The PDK used here is IHP SG13G2 with a modified .lib file: the timing, capacitance and power values were changed, while the .lef, .gds and wire RC files are unchanged. All results below are for the modified .lib, and differ from what the original PDK gives.

[config.mk]
export PLATFORM = ihp-sg13g2
export DESIGN_NAME = hazard_stall_unit
export DESIGN_NICKNAME = d
export VERILOG_FILES = /design/src/rtl/pipeline_pkg.sv /design/src/rtl/sat_counter32.sv /design/src/rtl/hazard_stall_unit.sv
export SDC_FILE = /design/constraint.sdc
export NUM_CORES = 1
export LEC_CHECK = 0
export ABC_AREA = 1
export BUFFER_PORTS_ARGS = -buffer_cell sg13g2_buf_2
export CAP_MARGIN = 10
export CORE_MARGIN = 20
export CORE_UTILIZATION = 55
export CTS_BUF_LIST = sg13g2_buf_2 sg13g2_buf_4 sg13g2_buf_8
export DETAILED_ROUTE_END_ITERATION = 10
export GPL_TIMING_DRIVEN = 0
export HOLD_SLACK_MARGIN = 0.08
export LIB_FILES = /design/modified/sg13g2_stdcell_typ_1p20V_25C.lib
export PLACE_DENSITY = 0.79
export SLEW_MARGIN = 20
export SYNTH_ARGS = -nofsm -noshare
export SYNTH_HDL_FRONTEND = slang
export SYNTH_SLANG_ARGS = --single-unit
[constraint.sdc]
create_clock -name clk -period 3.43 [get_ports clk]
set_clock_uncertainty 0.1 [all_clocks]
set_input_delay 0.343 -clock clk [delete_from_list [all_inputs] [get_ports clk]]
set_output_delay 0.343 -clock clk [all_outputs]
set_load 0.01 [all_outputs]
[src/rtl/pipeline_pkg.sv]
// Shared pipeline control definitions: hazard FSM encoding, register address width
// and the hard-wired zero register.
package pipeline_pkg;

  localparam int REG_AW = 5;

  localparam logic [REG_AW-1:0] ZERO_REG = '0;

  typedef enum logic [1:0] {
    S_IDLE     = 2'd0,
    S_RUN      = 2'd1,
    S_MDU_WAIT = 2'd2
  } hz_state_t;

endpackage

[src/rtl/sat_counter32.sv]
// 32-bit up-counter with synchronous reset and enable.
// It sticks at all-ones instead of wrapping.
module sat_counter32 (
  input  logic        clk,
  input  logic        reset,
  input  logic        en,
  output logic [31:0] count
);

  always_ff @(posedge clk) begin
    if (reset) begin
      count <= '0;
    end else if (en && (count != 32'hFFFF_FFFF)) begin
      count <= count + 32'd1;
    end
  end

endmodule

[src/rtl/hazard_stall_unit.sv]
// Global pipeline enable plus per-register hold/flush/bubble controls.
// Covers load-use, taken-branch flush and multi-cycle MULT/DIV occupancy.
module hazard_stall_unit #(
  parameter int REG_AW     = pipeline_pkg::REG_AW,
  parameter int MUL_CYCLES = 4,
  parameter int DIV_CYCLES = 32,
  parameter int CNT_W      = 6
) (
  input  logic              clk,
  input  logic              reset,
  input  logic              ena,
  input  logic [REG_AW-1:0] id_rs,
  input  logic [REG_AW-1:0] id_rt,
  input  logic              id_uses_rs,
  input  logic              id_uses_rt,
  input  logic              exe_is_load,
  input  logic [REG_AW-1:0] exe_load_dst,
  input  logic              exe_branch_taken,
  input  logic              exe_mdu_start,
  input  logic              exe_mdu_is_div,
  output logic              pipe_ena,
  output logic              pc_ena,
  output logic              if_id_hold,
  output logic              if_id_flush,
  output logic              id_exe_hold,
  output logic              id_exe_bubble,
  output logic              exe_mem_bubble,
  output logic              mdu_busy,
  output logic [31:0]       stall_cycles
);

  import pipeline_pkg::*;

  // The start cycle is the first of the N stall cycles, so the wait state runs N-1 more.
  localparam logic [CNT_W-1:0] MUL_LOAD = CNT_W'(MUL_CYCLES - 2);
  localparam logic [CNT_W-1:0] DIV_LOAD = CNT_W'(DIV_CYCLES - 2);

  hz_state_t        state, state_nxt;
  logic [CNT_W-1:0] cnt, cnt_nxt;
  logic             lu;
  logic             mdu_stall;

  assign lu = exe_is_load && (exe_load_dst != REG_AW'(ZERO_REG)) &&
              ((id_uses_rs && (id_rs == exe_load_dst)) ||
               (id_uses_rt && (id_rt == exe_load_dst)));

  always_ff @(posedge clk) begin
    if (reset) begin
      state <= S_IDLE;
      cnt   <= '0;
    end else begin
      state <= state_nxt;
      cnt   <= cnt_nxt;
    end
  end

  always_comb begin
    state_nxt     = state;
    cnt_nxt       = cnt;
    mdu_stall     = 1'b0;
    pipe_ena      = 1'b0;
    pc_ena        = 1'b0;
    if_id_hold    = 1'b0;
    if_id_flush   = 1'b0;
    id_exe_bubble = 1'b0;
    if (ena) begin
      case (state)
        S_IDLE: state_nxt = S_RUN;
        S_RUN: begin
          pipe_ena = 1'b1;
          if (exe_mdu_start) begin
            mdu_stall = 1'b1;
            cnt_nxt   = exe_mdu_is_div ? DIV_LOAD : MUL_LOAD;
            state_nxt = S_MDU_WAIT;
          end else if (exe_branch_taken) begin
            // The ID instruction is wrong-path, so any load-use match is irrelevant.
            pc_ena        = 1'b1;
            if_id_flush   = 1'b1;
            id_exe_bubble = 1'b1;
          end else if (lu) begin
            if_id_hold    = 1'b1;
            id_exe_bubble = 1'b1;
          end else begin
            pc_ena = 1'b1;
          end
        end
        S_MDU_WAIT: begin
          pipe_ena  = 1'b1;
          mdu_stall = 1'b1;
          if (cnt == '0) state_nxt = S_RUN;
          else           cnt_nxt   = cnt - 1'b1;
        end
        default: state_nxt = S_IDLE;
      endcase
    end
    if (mdu_stall) if_id_hold = 1'b1;
  end

  assign id_exe_hold    = mdu_stall;
  assign exe_mem_bubble = mdu_stall;
  assign mdu_busy       = mdu_stall;

  sat_counter32 u_stall_cnt (
    .clk   (clk),
    .reset (reset),
    .en    (ena && (state != S_IDLE) && !pc_ena),
    .count (stall_cycles)
  );

endmodule

[ihp-sg13g2_excerpts/config.mk]
# From ihp-sg13g2/config.mk (excerpt)
# The design's config.mk overrides what is set with ?=.
export DONT_USE_CELLS += \
sg13g2_lgcp_1 \
sg13g2_sighold \
sg13g2_slgcp_1 \
sg13g2_dfrbp_2
export MIN_ROUTING_LAYER    ?= Metal2
export MAX_ROUTING_LAYER    ?= Metal5
[ihp-sg13g2_excerpts/tech.lef]
# From ihp-sg13g2/lef/sg13g2_tech.lef (excerpt)
LAYER Metal2
  TYPE ROUTING ;
  DIRECTION VERTICAL ;
  PITCH 0.48 ;
  WIDTH 0.20 ;
END Metal2
LAYER Metal3
  TYPE ROUTING ;
  DIRECTION HORIZONTAL ;
  PITCH 0.42 ;
  WIDTH 0.20 ;
END Metal3
LAYER Metal4
  TYPE ROUTING ;
  DIRECTION VERTICAL ;
  PITCH 0.48 ;
  WIDTH 0.20 ;
END Metal4
LAYER Metal5
  TYPE ROUTING ;
  DIRECTION HORIZONTAL ;
  PITCH 0.42 ;
  WIDTH 0.20 ;
END Metal5
# From ihp-sg13g2/lef/sg13g2_stdcell.lef (excerpt)
SITE CoreSite
  CLASS CORE ;
  SIZE 0.48 BY 3.78 ;
END CoreSite
[ihp-sg13g2_excerpts/setRC.tcl]
# From ihp-sg13g2/setRC.tcl (excerpt)
# Resistance in kohm and capacitance in pF, per um of wire. Final timing uses extracted values instead.
set_layer_rc -layer Metal2 -resistance 2.53519E-03 -capacitance 1.69121E-04
set_layer_rc -layer Metal3 -resistance 1.54329E-03 -capacitance 1.82832E-04
set_layer_rc -layer Metal4 -resistance 6.31424E-04 -capacitance 1.66454E-04
set_layer_rc -layer Metal5 -resistance 6.84051E-04 -capacitance 8.57431E-05
set_wire_rc -signal -resistance 2.07259E-03 -capacitance 1.73072E-04
set_wire_rc -clock -resistance 2.48603E-03 -capacitance 1.44812E-04
[ihp-sg13g2_excerpts/modified/cells.lib]
/* modified .lib: these are not the original PDK's values */
/* An excerpt, not the whole library; the values are the modified ones that the flow read. It holds,
   for a selection of cell families, the type with the most instances after synthesis of the first
   run. Some cells of the worst setup path after synthesis of the first run are included. Delay
   tables are given for some arcs of that path, cut to the rows and columns near its slews and
   loads. The other tables are samples, cut to their first index points. Everything else is left
   out. */
/* /design/modified/sg13g2_stdcell_typ_1p20V_25C.lib (modified) */
library (sg13g2_stdcell_typ_1p20V_25C) {
  delay_model : table_lookup;
  capacitive_load_unit (1,pf);
  leakage_power_unit : "1pW";
  time_unit : "1ns";
  voltage_unit : "1V";
  nom_voltage : 1.2;
  power_lut_template (POWER_7x7ds1) {
    variable_1 : input_transition_time;
    variable_2 : total_output_net_capacitance;
  }
  lu_table_template (TIMING_DELAY_7x7ds1) {
    variable_1 : input_net_transition;
    variable_2 : total_output_net_capacitance;
  }
  power_lut_template (passive_POWER_7x1ds1) {
    variable_1 : input_transition_time;
  }
  cell (sg13g2_a21oi_1) {
    area : 9.072;
    cell_leakage_power : 109.898;
    pin (Y) {
      direction : "output";
      function : "!((A1*A2)+B1)";
      max_capacitance : 0.3;
      timing () {
        related_pin : "A1";
        timing_sense : negative_unate;
        timing_type : combinational;
        cell_rise (TIMING_DELAY_7x7ds1) {
          index_1 ("0.0186, 0.0966");
          index_2 ("0.001, 0.0234, 0.039");
          values ( \
            "0.0445647, 0.169768, 0.255299", \
            "0.0690154, 0.200604, 0.286538" \
          );
        }
      }
    }
    pin (A1) {
      direction : "input";
      capacitance : 0.00337559;
      rise_capacitance : 0.00334423;
      fall_capacitance : 0.00340695;
    }
    pin (A2) {
      direction : "input";
      capacitance : 0.00341543;
      rise_capacitance : 0.00346732;
      fall_capacitance : 0.00336354;
    }
    pin (B1) {
      direction : "input";
      capacitance : 0.00322368;
      rise_capacitance : 0.00330266;
      fall_capacitance : 0.00314472;
    }
  }
  cell (sg13g2_buf_1) {
    area : 7.2576;
    cell_leakage_power : 113.627;
    pin (X) {
      direction : "output";
      function : "A";
      max_capacitance : 0.3;
    }
    pin (A) {
      direction : "input";
      capacitance : 0.00244446;
      rise_capacitance : 0.00247615;
      fall_capacitance : 0.00241277;
    }
  }
  cell (sg13g2_buf_4) {
    area : 14.5152;
    pin (X) {
      direction : "output";
      function : "A";
      max_capacitance : 1.2;
      timing () {
        related_pin : "A";
        timing_sense : positive_unate;
        timing_type : combinational;
        cell_fall (TIMING_DELAY_7x7ds1) {
          index_1 ("0.0186, 0.0966");
          index_2 ("0.001, 0.0936, 0.156");
          values ( \
            "0.063069, 0.127912, 0.16368", \
            "0.100844, 0.166706, 0.202631" \
          );
        }
      }
    }
    pin (A) {
      direction : "input";
      capacitance : 0.00399832;
      rise_capacitance : 0.00416794;
      fall_capacitance : 0.00382872;
    }
  }
  cell (sg13g2_dfrbpq_1) {
    area : 48.9888;
    cell_leakage_power : 724.933;
    pin (Q) {
      direction : "output";
      function : "IQ";
      max_capacitance : 0.3;
      timing () {
        related_pin : "CLK";
        timing_sense : non_unate;
        timing_type : rising_edge;
        cell_rise (TIMING_DELAY_7x7ds1) {
          index_1 ("0.0186, 0.0966");
          index_2 ("0.0234, 0.039");
          values ( \
            "0.157305, 0.188059", \
            "0.184388, 0.215225" \
          );
        }
      }
    }
    pin (CLK) {
      direction : "input";
      capacitance : 0.00382216;
      rise_capacitance : 0.0040977;
      fall_capacitance : 0.00350069;
      internal_power () {
        rise_power (passive_POWER_7x1ds1) {
          index_1 ("0.0186, 0.0966");
          values ( \
            "0.00972118, 0.00938124" \
          );
        }
      }
    }
    pin (D) {
      direction : "input";
      capacitance : 0.00195908;
      rise_capacitance : 0.00194515;
      fall_capacitance : 0.00197301;
    }
    pin (RESET_B) {
      direction : "input";
      capacitance : 0.00701959;
      rise_capacitance : 0.00703329;
      fall_capacitance : 0.00700816;
    }
    ff (IQ,IQN) {
      clear : "RESET_B'";
      clocked_on : "CLK";
      next_state : "D";
    }
  }
  cell (sg13g2_inv_1) {
    area : 5.4432;
    cell_leakage_power : 71.8236;
    pin (Y) {
      direction : "output";
      function : "!(A)";
      max_capacitance : 0.3;
      timing () {
        related_pin : "A";
        timing_sense : negative_unate;
        timing_type : combinational;
        cell_rise (TIMING_DELAY_7x7ds1) {
          index_1 ("0.0186, 0.0966");
          index_2 ("0.001, 0.0234");
          values ( \
            "0.0193308, 0.0798031", \
            "0.0374434, 0.119736" \
          );
        }
      }
      internal_power () {
        related_pin : "A";
        rise_power (POWER_7x7ds1) {
          index_1 ("0.0186, 0.0966, 0.174");
          index_2 ("0.001, 0.0234");
          values ( \
            "0.00174613, 0.00224541", \
            "0.00174561, 0.00196748", \
            "0.00195661, 0.00190342" \
          );
        }
      }
    }
    pin (A) {
      direction : "input";
      capacitance : 0.00349829;
      rise_capacitance : 0.00356142;
      fall_capacitance : 0.00343517;
    }
  }
  cell (sg13g2_nand2_1) {
    area : 7.2576;
    cell_leakage_power : 94.2449;
    pin (Y) {
      direction : "output";
      function : "!(A*B)";
      max_capacitance : 0.3;
      timing () {
        related_pin : "A";
        timing_sense : negative_unate;
        timing_type : combinational;
        cell_fall (TIMING_DELAY_7x7ds1) {
          index_1 ("0.0186, 0.0966, 0.174");
          index_2 ("0.001, 0.0234, 0.039");
          values ( \
            "0.0334657, 0.137798, 0.20855", \
            "0.0587536, 0.183815, 0.255496", \
            "0.0730077, 0.22333, 0.299911" \
          );
        }
      }
    }
    pin (A) {
      direction : "input";
      capacitance : 0.00337654;
      rise_capacitance : 0.00342534;
      fall_capacitance : 0.00332774;
    }
    pin (B) {
      direction : "input";
      capacitance : 0.0034844;
      rise_capacitance : 0.00362236;
      fall_capacitance : 0.00334643;
    }
  }
  cell (sg13g2_nand2_2) {
    area : 10.8864;
    pin (Y) {
      direction : "output";
      function : "!(A*B)";
      max_capacitance : 0.6;
      timing () {
        related_pin : "A";
        timing_sense : negative_unate;
        timing_type : combinational;
        cell_fall (TIMING_DELAY_7x7ds1) {
          index_1 ("0.0186, 0.0966, 0.174, 0.3294");
          index_2 ("0.001, 0.0468");
          values ( \
            "0.0308125, 0.142621", \
            "0.0540173, 0.188572", \
            "0.0671099, 0.228486", \
            "0.0847324, 0.291283" \
          );
        }
      }
    }
    pin (A) {
      direction : "input";
      capacitance : 0.0065422;
      rise_capacitance : 0.00665054;
      fall_capacitance : 0.00643387;
    }
    pin (B) {
      direction : "input";
      capacitance : 0.00668436;
      rise_capacitance : 0.0069642;
      fall_capacitance : 0.00640452;
    }
  }
  cell (sg13g2_nor2_1) {
    area : 7.2576;
    cell_leakage_power : 139.311;
    pin (Y) {
      direction : "output";
      function : "!(A+B)";
      max_capacitance : 0.3;
      timing () {
        related_pin : "B";
        timing_sense : negative_unate;
        timing_type : combinational;
        cell_rise (TIMING_DELAY_7x7ds1) {
          index_1 ("0.0186, 0.0966");
          index_2 ("0.001, 0.0234");
          values ( \
            "0.0230384, 0.109125", \
            "0.0379069, 0.132072" \
          );
        }
        cell_fall (TIMING_DELAY_7x7ds1) {
          index_1 ("0.0186, 0.0966, 0.174, 0.3294");
          index_2 ("0.001, 0.0234, 0.039");
          values ( \
            "0.0142602, 0.0479314, 0.0703372", \
            "0.0280777, 0.0778577, 0.102174", \
            "0.0354533, 0.100202, 0.128822", \
            "0.044765, 0.133613, 0.170499" \
          );
        }
      }
      internal_power () {
        related_pin : "B";
        rise_power (POWER_7x7ds1) {
          index_1 ("0.0186, 0.0966, 0.174");
          index_2 ("0.001, 0.0234");
          values ( \
            "0.00313466, 0.00372097", \
            "0.0030176, 0.00336552", \
            "0.00323384, 0.00333448" \
          );
        }
      }
    }
    pin (A) {
      direction : "input";
      capacitance : 0.00340556;
      rise_capacitance : 0.00337364;
      fall_capacitance : 0.00343748;
    }
    pin (B) {
      direction : "input";
      capacitance : 0.00326935;
      rise_capacitance : 0.0033519;
      fall_capacitance : 0.00318678;
    }
  }
  cell (sg13g2_nor2b_1) {
    area : 9.072;
    pin (Y) {
      direction : "output";
      function : "!(A+!B_N)";
      max_capacitance : 0.3;
      timing () {
        related_pin : "A";
        timing_sense : negative_unate;
        timing_type : combinational;
        cell_rise (TIMING_DELAY_7x7ds1) {
          index_1 ("0.0186, 0.0966, 0.174");
          index_2 ("0.001, 0.0234");
          values ( \
            "0.0229593, 0.109257", \
            "0.0378652, 0.132184", \
            "0.0459006, 0.153921" \
          );
        }
      }
    }
    pin (A) {
      direction : "input";
      capacitance : 0.0032743;
      rise_capacitance : 0.00335707;
      fall_capacitance : 0.00319153;
    }
    pin (B_N) {
      direction : "input";
      capacitance : 0.00253784;
      rise_capacitance : 0.00257167;
      fall_capacitance : 0.00250403;
    }
  }
  cell (sg13g2_o21ai_1) {
    area : 9.072;
    cell_leakage_power : 131.706;
    pin (Y) {
      direction : "output";
      function : "!((A1+A2)*B1)";
      max_capacitance : 0.3;
      timing () {
        related_pin : "A1";
        timing_sense : negative_unate;
        timing_type : combinational;
        cell_rise (TIMING_DELAY_7x7ds1) {
          index_1 ("0.0186, 0.0966");
          index_2 ("0.001, 0.0234, 0.039");
          values ( \
            "0.0782046, 0.261644, 0.387251", \
            "0.111558, 0.299557, 0.425496" \
          );
        }
      }
    }
    pin (A1) {
      direction : "input";
      capacitance : 0.00370871;
      rise_capacitance : 0.0038106;
      fall_capacitance : 0.00360681;
    }
    pin (A2) {
      direction : "input";
      capacitance : 0.00367466;
      rise_capacitance : 0.00388029;
      fall_capacitance : 0.00346903;
    }
    pin (B1) {
      direction : "input";
      capacitance : 0.00353059;
      rise_capacitance : 0.00362958;
      fall_capacitance : 0.0034316;
    }
  }
  cell (sg13g2_tiehi) {
    area : 7.2576;
    cell_leakage_power : 88.2605;
    pin (L_HI) {
      direction : "output";
      function : "1";
    }
  }
  cell (sg13g2_xnor2_1) {
    area : 14.5152;
    cell_leakage_power : 190.872;
    pin (Y) {
      direction : "output";
      function : "!(A^B)";
      max_capacitance : 0.3;
      timing () {
        related_pin : "A";
        timing_sense : non_unate;
        timing_type : combinational;
        cell_rise (TIMING_DELAY_7x7ds1) {
          index_1 ("0.0186, 0.0966, 0.174");
          index_2 ("0.001, 0.0234, 0.039");
          values ( \
            "0.0511323, 0.17523, 0.259766", \
            "0.0770215, 0.205468, 0.290346", \
            "0.0931044, 0.231585, 0.317196" \
          );
        }
      }
    }
    pin (A) {
      direction : "input";
      capacitance : 0.00832025;
      rise_capacitance : 0.00836937;
      fall_capacitance : 0.00827113;
    }
    pin (B) {
      direction : "input";
      capacitance : 0.0075307;
      rise_capacitance : 0.00756222;
      fall_capacitance : 0.00749917;
    }
  }
}
# results with the modified .lib
## Word-level counts from Yosys, hierarchy flattened

Cells that the tools add are included.

| word-level totals | value |
|---|---|
| flip-flop bits (word level) | 40 |
| input bits | 24 |
| output and inout bits | 40 |
| logic and storage cells | 61 |

| cells by class | value |
|---|---|
| add/subtract/negate cells | 2 |
| equality and inequality tests | 8 |
| mux-type cells | 31 |
| reductions and logical operators | 17 |

Operators by type and width:

| kind | count |
|---|---|
| adder 32 x 1 -> 32 bit, second input constant | 1 |
| != test 32 bit, second input constant | 1 |
| two-way mux 1 bit | 23 |
| two-way mux 6 bit | 2 |
| case mux 6 bit (2 select lines) | 1 |
| == test 5 bit | 2 |
| logical AND 1 bit | 7 |
| zero test 6 bit | 1 |
| != test 2 bit, second input constant | 3 |
| case mux 2 bit (3 select lines) | 1 |
| subtractor 6 x 1 -> 6 bit, second input constant | 1 |
| two-way mux 5 bit | 1 |
| nonzero test 5 bit | 1 |
| two-way mux 2 bit | 2 |
| AND reduction 4 bit | 1 |
| nonzero test 2 bit | 2 |
| AND reduction 3 bit | 1 |
| == test 2 x 1 -> 1 bit, second input constant | 1 |
| == test 2 bit, second input constant | 1 |
| zero test 2 bit | 1 |
| case mux 1 bit (2 select lines) | 1 |
| OR reduction 2 bit | 1 |
| zero test 1 bit | 1 |
| logical OR 1 bit | 1 |

## Longest topological paths before layout

Gate-level depths: netlist of the first run.

| depth | value |
|---|---|
| depth in word-level cells | 12 |
| mapped depth | 18 |
| mapped depth without buffers | 18 |

## Hierarchy

Synthesis of the first run repeated with hierarchy kept, for this count alone.

| second synthesis, totals | value |
|---|---|
| cell total of the unflattened synthesis | 419 |
| area, all modules | 5162.0 um^2 |

By module, submodules not included:

| module | instances | cells each | area each (um^2) | sequential area each (um^2) |
|---|---|---|---|---|
| sat_counter32 | 1 | 277 | 3670.5 | 1567.6 |
| hazard_stall_unit | 1 | 142 | 1491.4 | 391.9 |

## Worst setup path after synthesis of the first run

Ideal clock, no wire load.

| path | value |
|---|---|
| kind | flip-flop to flip-flop |
| start | register u_stall_cnt.count[0] |
| end | register u_stall_cnt.count[24] |
| setup time | 0.084 ns |
| arrival time | 1.760 ns |
| required time | 3.246 ns |
| path slack | 1.486 ns |
| stages on the path, launching flop included | 18 |
| path buffers | 1 |
| clock period less this slack | 1.944 ns |
| cells stage by stage | dfrbpq_1 nand2_2 nor4_2 nand2_2 nor4_2 nand2_2 nor4_2 nand2_1 nor4_2 nand2_2 nor4_2 nand2_2 nor4_2 nor2_1 buf_4 nor2b_1 nor2_1 nor2_1 |

| on the way | value |
|---|---|
| cells in the longest elaborated chain, start to end | 2 |
| elaborated cells between the ends (all ways) | 3 |
| classes of those cells | add/sub: 1; eq/ne: 1; reduce/logical: 1 |

Ends and longest elaborated chain:

| what | line | text |
|---|---|---|
| start, declared | sat_counter32.sv:7 | `output logic [31:0] count` |
| start signal, assigned | sat_counter32.sv:14 | `count <= count + 32'd1;` |
| branches (longest 2 deep; another with adder 32 x 1 -> 32 bit) | -- |  |

Several ways; the timed one is not identified.
A chain may end at the register's enable or synchronous reset.

## Final worst setup path of the first run

Same ends and word-level chain as after synthesis.

## Cells and area after synthesis of the first run, for the excerpt's cell types

Cells by type:

| library cell | count | total area (um^2) |
|---|---|---|
| nor2_1 | 108 | 783.8 |
| inv_1 | 65 | 353.8 |
| dfrbpq_1 | 40 | 1959.6 |
| a21oi_1 | 20 | 181.4 |
| xnor2_1 | 16 | 232.2 |
| nor2b_1 | 16 | 145.2 |
| buf_1 | 12 | 87.1 |
| nand2_1 | 10 | 72.6 |
| nand2_2 | 5 | 54.4 |
| buf_4 | 1 | 14.5 |
| o21ai_1 | 1 | 9.1 |
| tiehi | 1 | 7.3 |
| other types (9) | 89 | 918.0 |
| all cells | 384 | 4819.0 |

## Cell delays on the worst setup path before layout of the first run

Ideal clock, no wire load.

| start of the path | value |
|---|---|
| kind | flip-flop to flip-flop |
| clock arrival at the launching flip-flop | 0.0000 ns |

Arcs:

| library cell | timing arc | edges | input transition (ns) | fanout | load (pF) | arc delay (ns) |
|---|---|---|---|---|---|---|
| dfrbpq_1 | CLK -> Q | rise -> rise | 0.0000 | 5 | 0.0270 | 0.1579 |
| nand2_2 | A -> Y | rise -> fall | 0.0833 | 4 | 0.0201 | 0.1045 |
| nor4_2 | D -> Y | fall -> rise | 0.0884 | 4 | 0.0169 | 0.1176 |
| nand2_2 | A -> Y | rise -> fall | 0.1335 | 3 | 0.0169 | 0.1115 |
| nor4_2 | D -> Y | fall -> rise | 0.0881 | 3 | 0.0176 | 0.1201 |
| nand2_2 | A -> Y | rise -> fall | 0.1368 | 3 | 0.0166 | 0.1116 |
| nor4_2 | D -> Y | fall -> rise | 0.0879 | 2 | 0.0068 | 0.0774 |
| nand2_1 | A -> Y | rise -> fall | 0.0810 | 2 | 0.0094 | 0.0992 |
| nor4_2 | D -> Y | fall -> rise | 0.0823 | 2 | 0.0103 | 0.0900 |
| nand2_2 | A -> Y | rise -> fall | 0.0988 | 3 | 0.0167 | 0.1007 |
| nor4_2 | D -> Y | fall -> rise | 0.0810 | 4 | 0.0209 | 0.1319 |
| nand2_2 | A -> Y | rise -> fall | 0.1569 | 4 | 0.0155 | 0.1135 |
| nor4_2 | D -> Y | fall -> rise | 0.0882 | 6 | 0.0175 | 0.1199 |
| nor2_1 | B -> Y | rise -> fall | 0.1396 | 10 | 0.0321 | 0.1052 |
| buf_4 | A -> X | fall -> fall | 0.0805 | 10 | 0.0319 | 0.1149 |
| nor2b_1 | A -> Y | fall -> rise | 0.0409 | 1 | 0.0034 | 0.0365 |
| nor2_1 | B -> Y | rise -> fall | 0.0331 | 1 | 0.0032 | 0.0204 |
| nor2_1 | B -> Y | fall -> rise | 0.0191 | 1 | 0.0020 | 0.0268 |

| end of the path | value |
|---|---|
| arrival time | 1.7595 ns |
| required time | 3.2456 ns |
| path slack | 1.4861 ns |

# results with the modified .lib
==> results.json, run 1 <==
{
  "antenna_cells": 0,
  "cp_max_fo": 8,
  "clkTransAtPathRegs_ns": 0.05,
  "drv_fanout": 0,
  "fin_nets": 533,
  "cp_data_required_time_ns": 3.48,
  "hold_path_class": "flop to flop",
  "first_global_vias": 2720,
  "startpoint_type": "flop",
  "drv_cap": 0,
  "finalCriticalPeriod_ns": 2.60,
  "worst-endpoint-arrival_ns": 2.65,
  "die-height_um": 134,
  "fillerInstances": 442,
  "grt_pass1_wl_mm": 16.2,
  "ys_ff_latch": 40,
  "num_rows": 24,
  "rsz0062_at_grt": "false",
  "numClockSinks": 40,
  "clkLatencyLatePin_ns": 0.24,
  "power.density_mw_per_mm2": 176,
  "wl_per_cell_um": 19.6,
  "start_util_pct": 57.0,
  "cts_buffer_depth": 2,
  "dr_total_vias": 2663,
  "area_delta_synth_final_pct": 22.2,
  "finish.instance_area_sq_mm": 0.00589,
  "relSlewSlack_pct": 88.1,
  "io_buffer_count": 62,
  "dpl_cell_area_sq_mm": 0.00576,
  "status": "completed",
  "synth-seq-area-share_pct": 40.7,
  "fmax_ghz": 0.384,
  "finalCritPeriodShare_pct": 75.9,
  "finalMaxSlewViolations": 0,
  "grt_max_degree": 9,
  "place_hpwl_mm": 8.25,
  "cts_made_buffers": 9,
  "netlist_area_sq_mm": 0.00482,
  "leakage_nw": 264,
  "post_cts.repair.setup_buffers": 0,
  "cts_hold_buffers": 0,
  "track_usage_pct": 8.00,
  "place.gp.congestion": 0.540,
  "endpoint_kind": "flop",
  "synth_cells": 384,
  "cts_resized": 0,
  "synthFlopType": "dfrbpq_1",
  "cts_max_level": 3,
  "cts_tree": "done",
  "ant_nets": 0,
  "worst_ir_drop_vdd_uv": 2420,
  "worst_slew_pin_slew_ns": 0.299,
  "taps": 0,
  "synth_cell_type_count": 21,
  "via_per_inst": 5.25,
  "avgSynthCellArea_sq_um": 12.5,
  "totalWireLength_mm": 9.96,
  "io_pins": 64,
  "antenna_found_initial": 0,
  "ys_warn_count": 1,
  "drc": 0,
  "hold_viol": 0,
  "first_iter_violations": 157,
  "core_sq_mm": 0.00845,
  "setup-violations-final": 0,
  "die_area_sq_mm": 0.0179,
  "layout-drive-gt1-share_pct": 16.6,
  "fp.dieW_um": 134,
  "overflow": 0,
  "dr.pass1.iters": 4,
  "reg2reg_setup_slack_ns": 0.83,
  "ctsRootBufferMaster": "buf_4",
  "setup_tns_ns": 0,
  "critPathKind": "flop to flop"
}
## Yosys cell counts (2+ instances only)
library cell,number,area (sq um)
a21oi_1,20,181
a22oi_1,2,21.7
buf_1,12,87.1
dfrbpq_1,40,1960
inv_1,65,354
nand2_1,10,72.6
nand2_2,5,54.4
nand3_1,2,18.1
nor2_1,108,784
nor2b_1,16,145
nor3_1,64,581
nor4_1,11,120
nor4_2,6,131
xnor2_1,16,232
## worst max-delay path, cell delays in order, from the launching register on
cell      delay (ns)
dfrbpq_1        0.17
nand2_2         0.11
nor4_2          0.14
nand2_2         0.13
nor4_2          0.14
nand2_2         0.13
nor4_2          0.09
nand2_1         0.11
nor4_2          0.10
nand2_2         0.12
nor4_2          0.18
nand2_2         0.14
nor4_2          0.17
nor2_1          0.10
buf_1           0.18
buf_4           0.12
buf_1           0.16
nor2b_1         0.06
nor2_1          0.02
nor2_1          0.03
## metal layers
metal	routed length [um]	track usage, %
Metal3	4430	12.1
Metal5	0	0
Metal4	259	0.0805
Metal2	5260	21.0
## layout by cell type (no fill, tap or decap)
master / instances
nor2_1: 108
inv_1: 65
nor3_1: 64
buf_2: 63
dfrbpq_1: 40
tiehi: 40
buf_1: 25
a21oi_1: 20
nor2b_1: 16
xnor2_1: 16
nor4_1: 11
nand2_1: 10
buf_4: 10
nor4_2: 6
nand2_2: 5
a22oi_1: 2
nand3_1: 2
nand4_1: 1
nand3b_1: 1
xor2_1: 1
o21ai_1: 1
## layout make-up
class | count | area (sq um) | share of cell area, %
sequential | 40 | 1960 | 33.3
clock buffer | 9 | 131 | 2.22
inverter | 65 | 354 | 6.01
tie | 40 | 290 | 4.93
multi-input combinational | 264 | 2390 | 40.5
buffer | 14 | 111 | 1.88
timing repair buffer | 75 | 657 | 11.2
## cell families (layout without fill, tap and decap cells)
| family | Yosys count | count (layout) | share of synthesized area (%) |
|---|---|---|---|
| AO/OA/AOI/OAI | 23 | 23 | 4.40 |
| XOR/XNOR | 17 | 17 | 5.12 |
| buffers and inverters | 79 | 163 | 9.64 |
| flip-flops | 40 | 40 | 40.7 |
| other | 1 | 40 | 0.151 |
| AND/OR/NAND/NOR | 224 | 224 | 40.0 |
## state kept, by name (all words and copies together) (netlist names)
signal / count
cnt: 6
state: 2
u_stall_cnt.count: 32
## stage by stage
step | total power, W | std cells | utilization (%) | hold WS [ns] | setup slack (ns)
3_5_place_dp | 0.000806 | 498 | 68.2 | 0.110 | 0.825
6_report | 0.00104 | 507 | 69.7 | 0.118 | 0.828
2_1_floorplan | 0.000736 | 423 | - | 0.101 | 1.49
4_1_cts | 0.00105 | 507 | 69.7 | 0.120 | 0.806
5_1_grt | 0.00109 | 507 | 69.7 | 0.126 | 0.589
3_3_place_gp | 0.000793 | 485 | 67.1 | 0.111 | 1.15
## report_power, final
group,switching [W],internal [W],total (W)
combinational,0.000102,0.0000841,0.000186
clock,0.000122,0.000118,0.000240
sequential,0.0000226,0.000590,0.000612
total,0.000247,0.000792,0.00104
## final timing paths
check / start / to / cells past startpoint
worst max register to register: u_stall_cnt.count[0] / u_stall_cnt.count[24] / 19
worst max-delay path: u_stall_cnt.count[0] / u_stall_cnt.count[24] / 19
worst min-delay path: u_stall_cnt.count[30] / u_stall_cnt.count[30] / 2
worst min register to register: u_stall_cnt.count[30] / u_stall_cnt.count[30] / 2
Power figures use the tool's default switching activity.
==> run 2, diff against run 1 <==
==> constraint.sdc (replaced) <==
create_clock -name clk -period 2.5 [get_ports clk]
set_clock_uncertainty 0.1 [all_clocks]
set_input_delay 0.25 -clock clk [delete_from_list [all_inputs] [get_ports clk]]
set_output_delay 0.25 -clock clk [all_outputs]
set_load 0.01 [all_outputs]
# results with the modified .lib
==> results.json, run 2 (synthesized netlist as in run 1, its figures left out) <==
{
  "grt_pass1_wl_mm": 16.3,
  "drc": 0,
  "io_buffer_count": 62,
  "hold_path_class": "primary input to flop",
  "layout-drive-gt1-share_pct": 17.9,
  "startpoint_type": "flop",
  "cts_buffer_depth": 2,
  "num_rows": 24,
  "via_per_inst": 5.30,
  "die_area_sq_mm": 0.0179,
  "antenna_cells": 0,
  "max_stage_delay_ns": 0.17,
  "taps": 0,
  "grt_max_degree": 9,
  "relSlewSlack_pct": 88.1,
  "worst_slew_pin_slew_ns": 0.299,
  "path_cells": "nand2_2 > nor4_2 > nand2_2 > nor4_2 > nand2_2 > nor4_2 > nand2_2 > nor4_2 > nand2_2 > nor4_2 > nand2_2 > nor4_2 > nor2_1 > buf_2 > buf_4 > buf_2 > nor2b_1 > nor2_1 > nor2_1",
  "cts_made_buffers": 9,
  "hold_viol": 0,
  "rsz0062_at_grt": "false",
  "slowest_stage": "dfrbpq_1",
  "cp_top_family": "simple AND/OR/NAND/NOR gates",
  "area_delta_synth_final_pct": 24.6,
  "endpoint_kind": "flop",
  "cp_data_required_time_ns": 2.55,
  "worst_ir_drop_vdd_uv": 3320,
  "reg2reg_setup_slack_ns": 0.18,
  "status": "completed",
  "clkLatencyLatePin_ns": 0.24,
  "whs_ns": 0.0761,
  "final_core_util_pct": 71.1,
  "cp_max_fo": 8,
  "track_usage_pct": 8.02,
  "ant_nets": 0,
  "critPathKind": "flop to flop",
  "mostFrequentLayoutCells": "108 x nor2_1, 70 x buf_2, 65 x inv_1",
  "place_hpwl_mm": 8.25,
  "fp.dieW_um": 134,
  "clkTransAtPathRegs_ns": 0.05,
  "top_regs": "u_stall_cnt.count: 32 flops, cnt: 6 flops, state: 2 flops",
  "largest_reg_flops": 32,
  "wl_per_cell_um": 19.5,
  "io_pins": 64,
  "place.gp.congestion": 0.540,
  "leakage_nw": 255,
  "finalCritPeriodShare_pct": 92.8,
  "cts_tree": "done",
  "finalCriticalPeriod_ns": 2.32,
  "fin_ws_ns": 0.180,
  "dr.pass1.iters": 4,
  "finalMaxSlewViolations": 0,
  "layout_commonest_cell": "nor2_1",
  "dr_total_vias": 2751,
  "drv_cap": 0,
  "drv_fanout": 0,
  "fmax_ghz": 0.431,
  "antenna_found_initial": 0,
  "first_global_vias": 2744,
  "ctsRootBufferMaster": "buf_4",
  "fillerInstances": 434,
  "dp_slack_ns": -0.105,
  "power.density_mw_per_mm2": 238,
  "overflow": 0,
  "die-height_um": 134,
  "core_sq_mm": 0.00845,
  "start_util_pct": 57.0,
  "cts_max_level": 3,
  "totalWireLength_mm": 10.1,
  "fin_nets": 545,
  "largest-register": "u_stall_cnt.count",
  "setup-violations-final": 0,
  "numClockSinks": 40,
  "worst-endpoint-arrival_ns": 2.37,
  "critPathBufInv": 3,
  "first_iter_violations": 154
}
==> run 2: changes by cell type in the layout (fill, tap and decap cells not counted), sizes merged <==
cell	before	now
dlygate4sd3	0	1
buf	98	109
==> run 2: cell type report <==
type | count | area (sq um) | area share [%]
multi-input cells | 264 | 2400 | 39.9
clock buffers | 9 | 131 | 2.18
repair buffers | 87 | 766 | 12.7
tie cells | 40 | 290 | 4.83
inverters | 65 | 354 | 5.89
plain buffers | 14 | 111 | 1.84
flip-flops and latches | 40 | 1960 | 32.6
==> run 2: repair_timing <==
| item | CTS | global route |
|---|---|---|
| hold buffers | 1 | 0 |
| hold endpoints to repair | 2 | 0 |
| setup endpoints to repair | 16 | 26 |
| pin swaps | 2 | 6 |
| resized for setup | 0 | 9 |
| setup buffers | 2 | 9 |
==> run 2: stage by stage <==
stage / area (sq um) / TNS, ns / total power, W / instances
after global routing: 6010 / 0 / 0.00149 / 519
after CTS: 5920 / 0 / 0.00144 / 510
final: 6010 / 0 / 0.00143 / 519
after floorplan: 5100 / 0 / 0.00101 / 423
after global placement: 5660 / 0 / 0.00109 / 485
after detailed placement: 5760 / -1.42 / 0.00111 / 498
==> run 2: final timing paths <==
check,start,end,cells past startpoint
max,u_stall_cnt.count[0],u_stall_cnt.count[24],19
min,reset,state[1],2
max reg2reg,u_stall_cnt.count[0],u_stall_cnt.count[24],19
min reg2reg,u_stall_cnt.count[30],u_stall_cnt.count[30],2
==> run 2: worst register-to-register path, stage by stage (launching register included) <==
cell      delay, ns
dfrbpq_1       0.17
nand2_2        0.12
nor4_2         0.16
nand2_2        0.13
nor4_2         0.13
nand2_2        0.11
nor4_2         0.10
nand2_2        0.08
nor4_2         0.10
nand2_2        0.11
nor4_2         0.14
nand2_2        0.12
nor4_2         0.13
nor2_1         0.08
buf_2          0.14
buf_4          0.10
buf_2          0.13
nor2b_1        0.05
nor2_1         0.02
nor2_1         0.03
==> run 2: power by group <==
part | switching, W | internal (W)
combinational | 0.000140 | 0.000118
sequential | 0.0000310 | 0.000809
clock | 0.000170 | 0.000162
==> run 2: routing by layer <==
layer | GRT usage (%) | routed length [um]
Metal2 | 21.0 | 5280
Metal3 | 12.1 | 4420
Metal4 | 0.0805 | 396
Metal5 | 0 | 28
==> run 3, diff against run 2 <==
--- a/config.mk
+++ b/config.mk
@@ -8,9 +8,9 @@
 export ABC_AREA = 1
 export BUFFER_PORTS_ARGS = -buffer_cell sg13g2_buf_2
 export CAP_MARGIN = 10
-export CORE_MARGIN = 20
 export CORE_UTILIZATION = 55
 export CTS_BUF_LIST = sg13g2_buf_2 sg13g2_buf_4 sg13g2_buf_8
+export CTS_CLUSTER_SIZE = 4
 export DETAILED_ROUTE_END_ITERATION = 10
 export GPL_TIMING_DRIVEN = 0
 export HOLD_SLACK_MARGIN = 0.08
==> constraint.sdc (replaced) <==
create_clock -name clk -period 2.5 [get_ports clk]
set_clock_uncertainty 0.1 [all_clocks]
set_input_delay 0.75 -clock clk [delete_from_list [all_inputs] [get_ports clk]]
set_output_delay 0.75 -clock clk [all_outputs]
set_load 0.01 [all_outputs]
# results with the modified .lib
==> results.json, run 3 (synthesized netlist as in run 1, its figures left out) <==
{
  "largest-register": "u_stall_cnt.count",
  "endpoint_kind": "primary output",
  "numClockSinks": 40,
  "largest_reg_flops": 32,
  "finalCriticalPeriod_ns": 2.40,
  "via_per_inst": 5.24,
  "cts_buffer_depth": 2,
  "core_sq_mm": 0.00845,
  "place_hpwl_mm": 7.93,
  "fp.dieW_um": 129,
  "antenna_found_initial": 0,
  "num_rows": 24,
  "setup-violations-final": 0,
  "first_global_vias": 2674,
  "drv_cap": 0,
  "grt_max_degree": 9,
  "cts_made_buffers": 9,
  "finalMaxSlewViolations": 0,
  "worst-endpoint-arrival_ns": 1.55,
  "fin_ws_ns": 0.104,
  "relSlewSlack_pct": 88.3,
  "mostFrequentLayoutCells": "107 x nor2_1, 70 x buf_2, 65 x inv_1",
  "dr_total_vias": 2735,
  "reg2reg_from": "u_stall_cnt.count[0]",
  "die_area_sq_mm": 0.0165,
  "cts_max_level": 3,
  "worst_slew_pin_slew_ns": 0.293,
  "finalCritPeriodShare_pct": 95.8,
  "antenna_cells": 0,
  "layout-drive-gt1-share_pct": 18.4,
  "drc": 0,
  "ctsRootBufferMaster": "buf_4",
  "min_from": "u_stall_cnt.count[12]",
  "worst_ir_drop_vdd_uv": 1700,
  "critPathKind": "primary input to primary output",
  "die-height_um": 129,
  "top_regs": "u_stall_cnt.count: 32 flops, cnt: 6 flops, state: 2 flops",
  "first_iter_violations": 176,
  "drv_fanout": 0,
  "clkLatencyLatePin_ns": 0.24,
  "wl_per_cell_um": 18.8,
  "dpl_cell_area_sq_mm": 0.00576,
  "final_core_util_pct": 71.5,
  "start_util_pct": 57.0,
  "layout_commonest_cell": "nor2_1",
  "cts_tree": "done",
  "cp_max_fo": 3,
  "status": "completed",
  "place.gp.congestion": 0.483,
  "startpoint_type": "primary input",
  "taps": 0,
  "fin_nets": 548,
  "fmax_ghz": 0.417,
  "hold_viol": 0,
  "io_buffer_count": 62,
  "dr.pass1.iters": 4,
  "leakage_nw": 254,
  "cp_data_required_time_ns": 1.65,
  "area_delta_synth_final_pct": 25.3,
  "startpoint": "exe_load_dst[0]",
  "totalWireLength_mm": 9.80,
  "clkTransAtPathRegs_ns": 0.05,
  "power.density_mw_per_mm2": 236,
  "ant_nets": 0,
  "grt_pass1_wl_mm": 15.7,
  "io_pins": 64,
  "finish.instance_area_sq_mm": 0.00604,
  "hold_path_class": "flop to flop",
  "overflow": 0,
  "track_usage_pct": 8.33,
  "dp_slack_ns": -0.165
}
==> run 3: cell count changes in the layout (fill, tap and decap cells not counted) <==
cell / before / now
nor4_2: 6 / 7
a21oi_1: 20 / 19
buf_1: 29 / 33
a21oi_2: 0 / 1
nor4_1: 11 / 10
nor2_1: 108 / 107
nor2_2: 0 / 1
dlygate4sd3_1: 1 / 0
==> run 3: report_power, final <==
part | switching (W) | total (W) | internal, W
Combinational | 0.000140 | 0.000257 | 0.000117
Clock | 0.000166 | 0.000327 | 0.000162
Sequential | 0.0000317 | 0.000841 | 0.000809
==> run 3: per-layer routing <==
layer	share of wire [%]	vias to the layer above	track usage [%]	wire (um)
Metal2	54	1193	21.4	5310
Metal4	2.5	0	0.202	249
Metal3	43	50	12.8	4240
Metal1	-	1492	-	-
Metal5	0	-	0	0
==> run 3: metrics by stage <==
stage	total power (W)	TNS (ns)	std cells	hold slack (ns)
final	0.00143	0	522	0.120
after CTS	0.00143	0	508	0.120
after global routing	0.00149	-0.0294	522	0.136
after detailed placement	0.00110	-2.26	498	0.109
after global placement	0.00109	0	485	0.111
after floorplan	0.00101	0	423	0.101
==> run 3: cell type report <==
class | instances | area (sq um)
repair buffers | 90 | 778
tie cells | 40 | 290
plain buffers | 14 | 111
flip-flops and latches | 40 | 1960
clock buffers | 9 | 131
fillers | 425 | 2410
inverters | 65 | 354
multi-input cells | 264 | 2410
==> run 3: path summary, 6_finish.rpt <==
kind	end	slack, ns	depth (start not counted)
setup reg to reg	u_stall_cnt.count[24]	0.16	19
hold reg to reg	u_stall_cnt.count[12]	0.12	2
setup / recovery	if_id_hold	0.10	11
hold / removal	u_stall_cnt.count[12]	0.12	2
==> run 3: worst max-delay path, cell delays in order <==
cell      delay (ns)
buf_2           0.08
xnor2_1         0.10
nand3b_1        0.11
nor4_1          0.09
a21oi_1         0.08
nor3_1          0.06
inv_1           0.06
nor2_2          0.05
a21oi_2         0.05
inv_1           0.03
buf_2           0.08
==> run 3: repair_timing <==
action / 4_1_cts / 5_1_grt
resized for setup: 3 / 9
hold buffers: 0 / 0
endpoints found under the setup margin: 16 / 30
setup buffers: 1 / 14
pin swaps: 1 / 9
hold endpoints to repair: 0 / 0
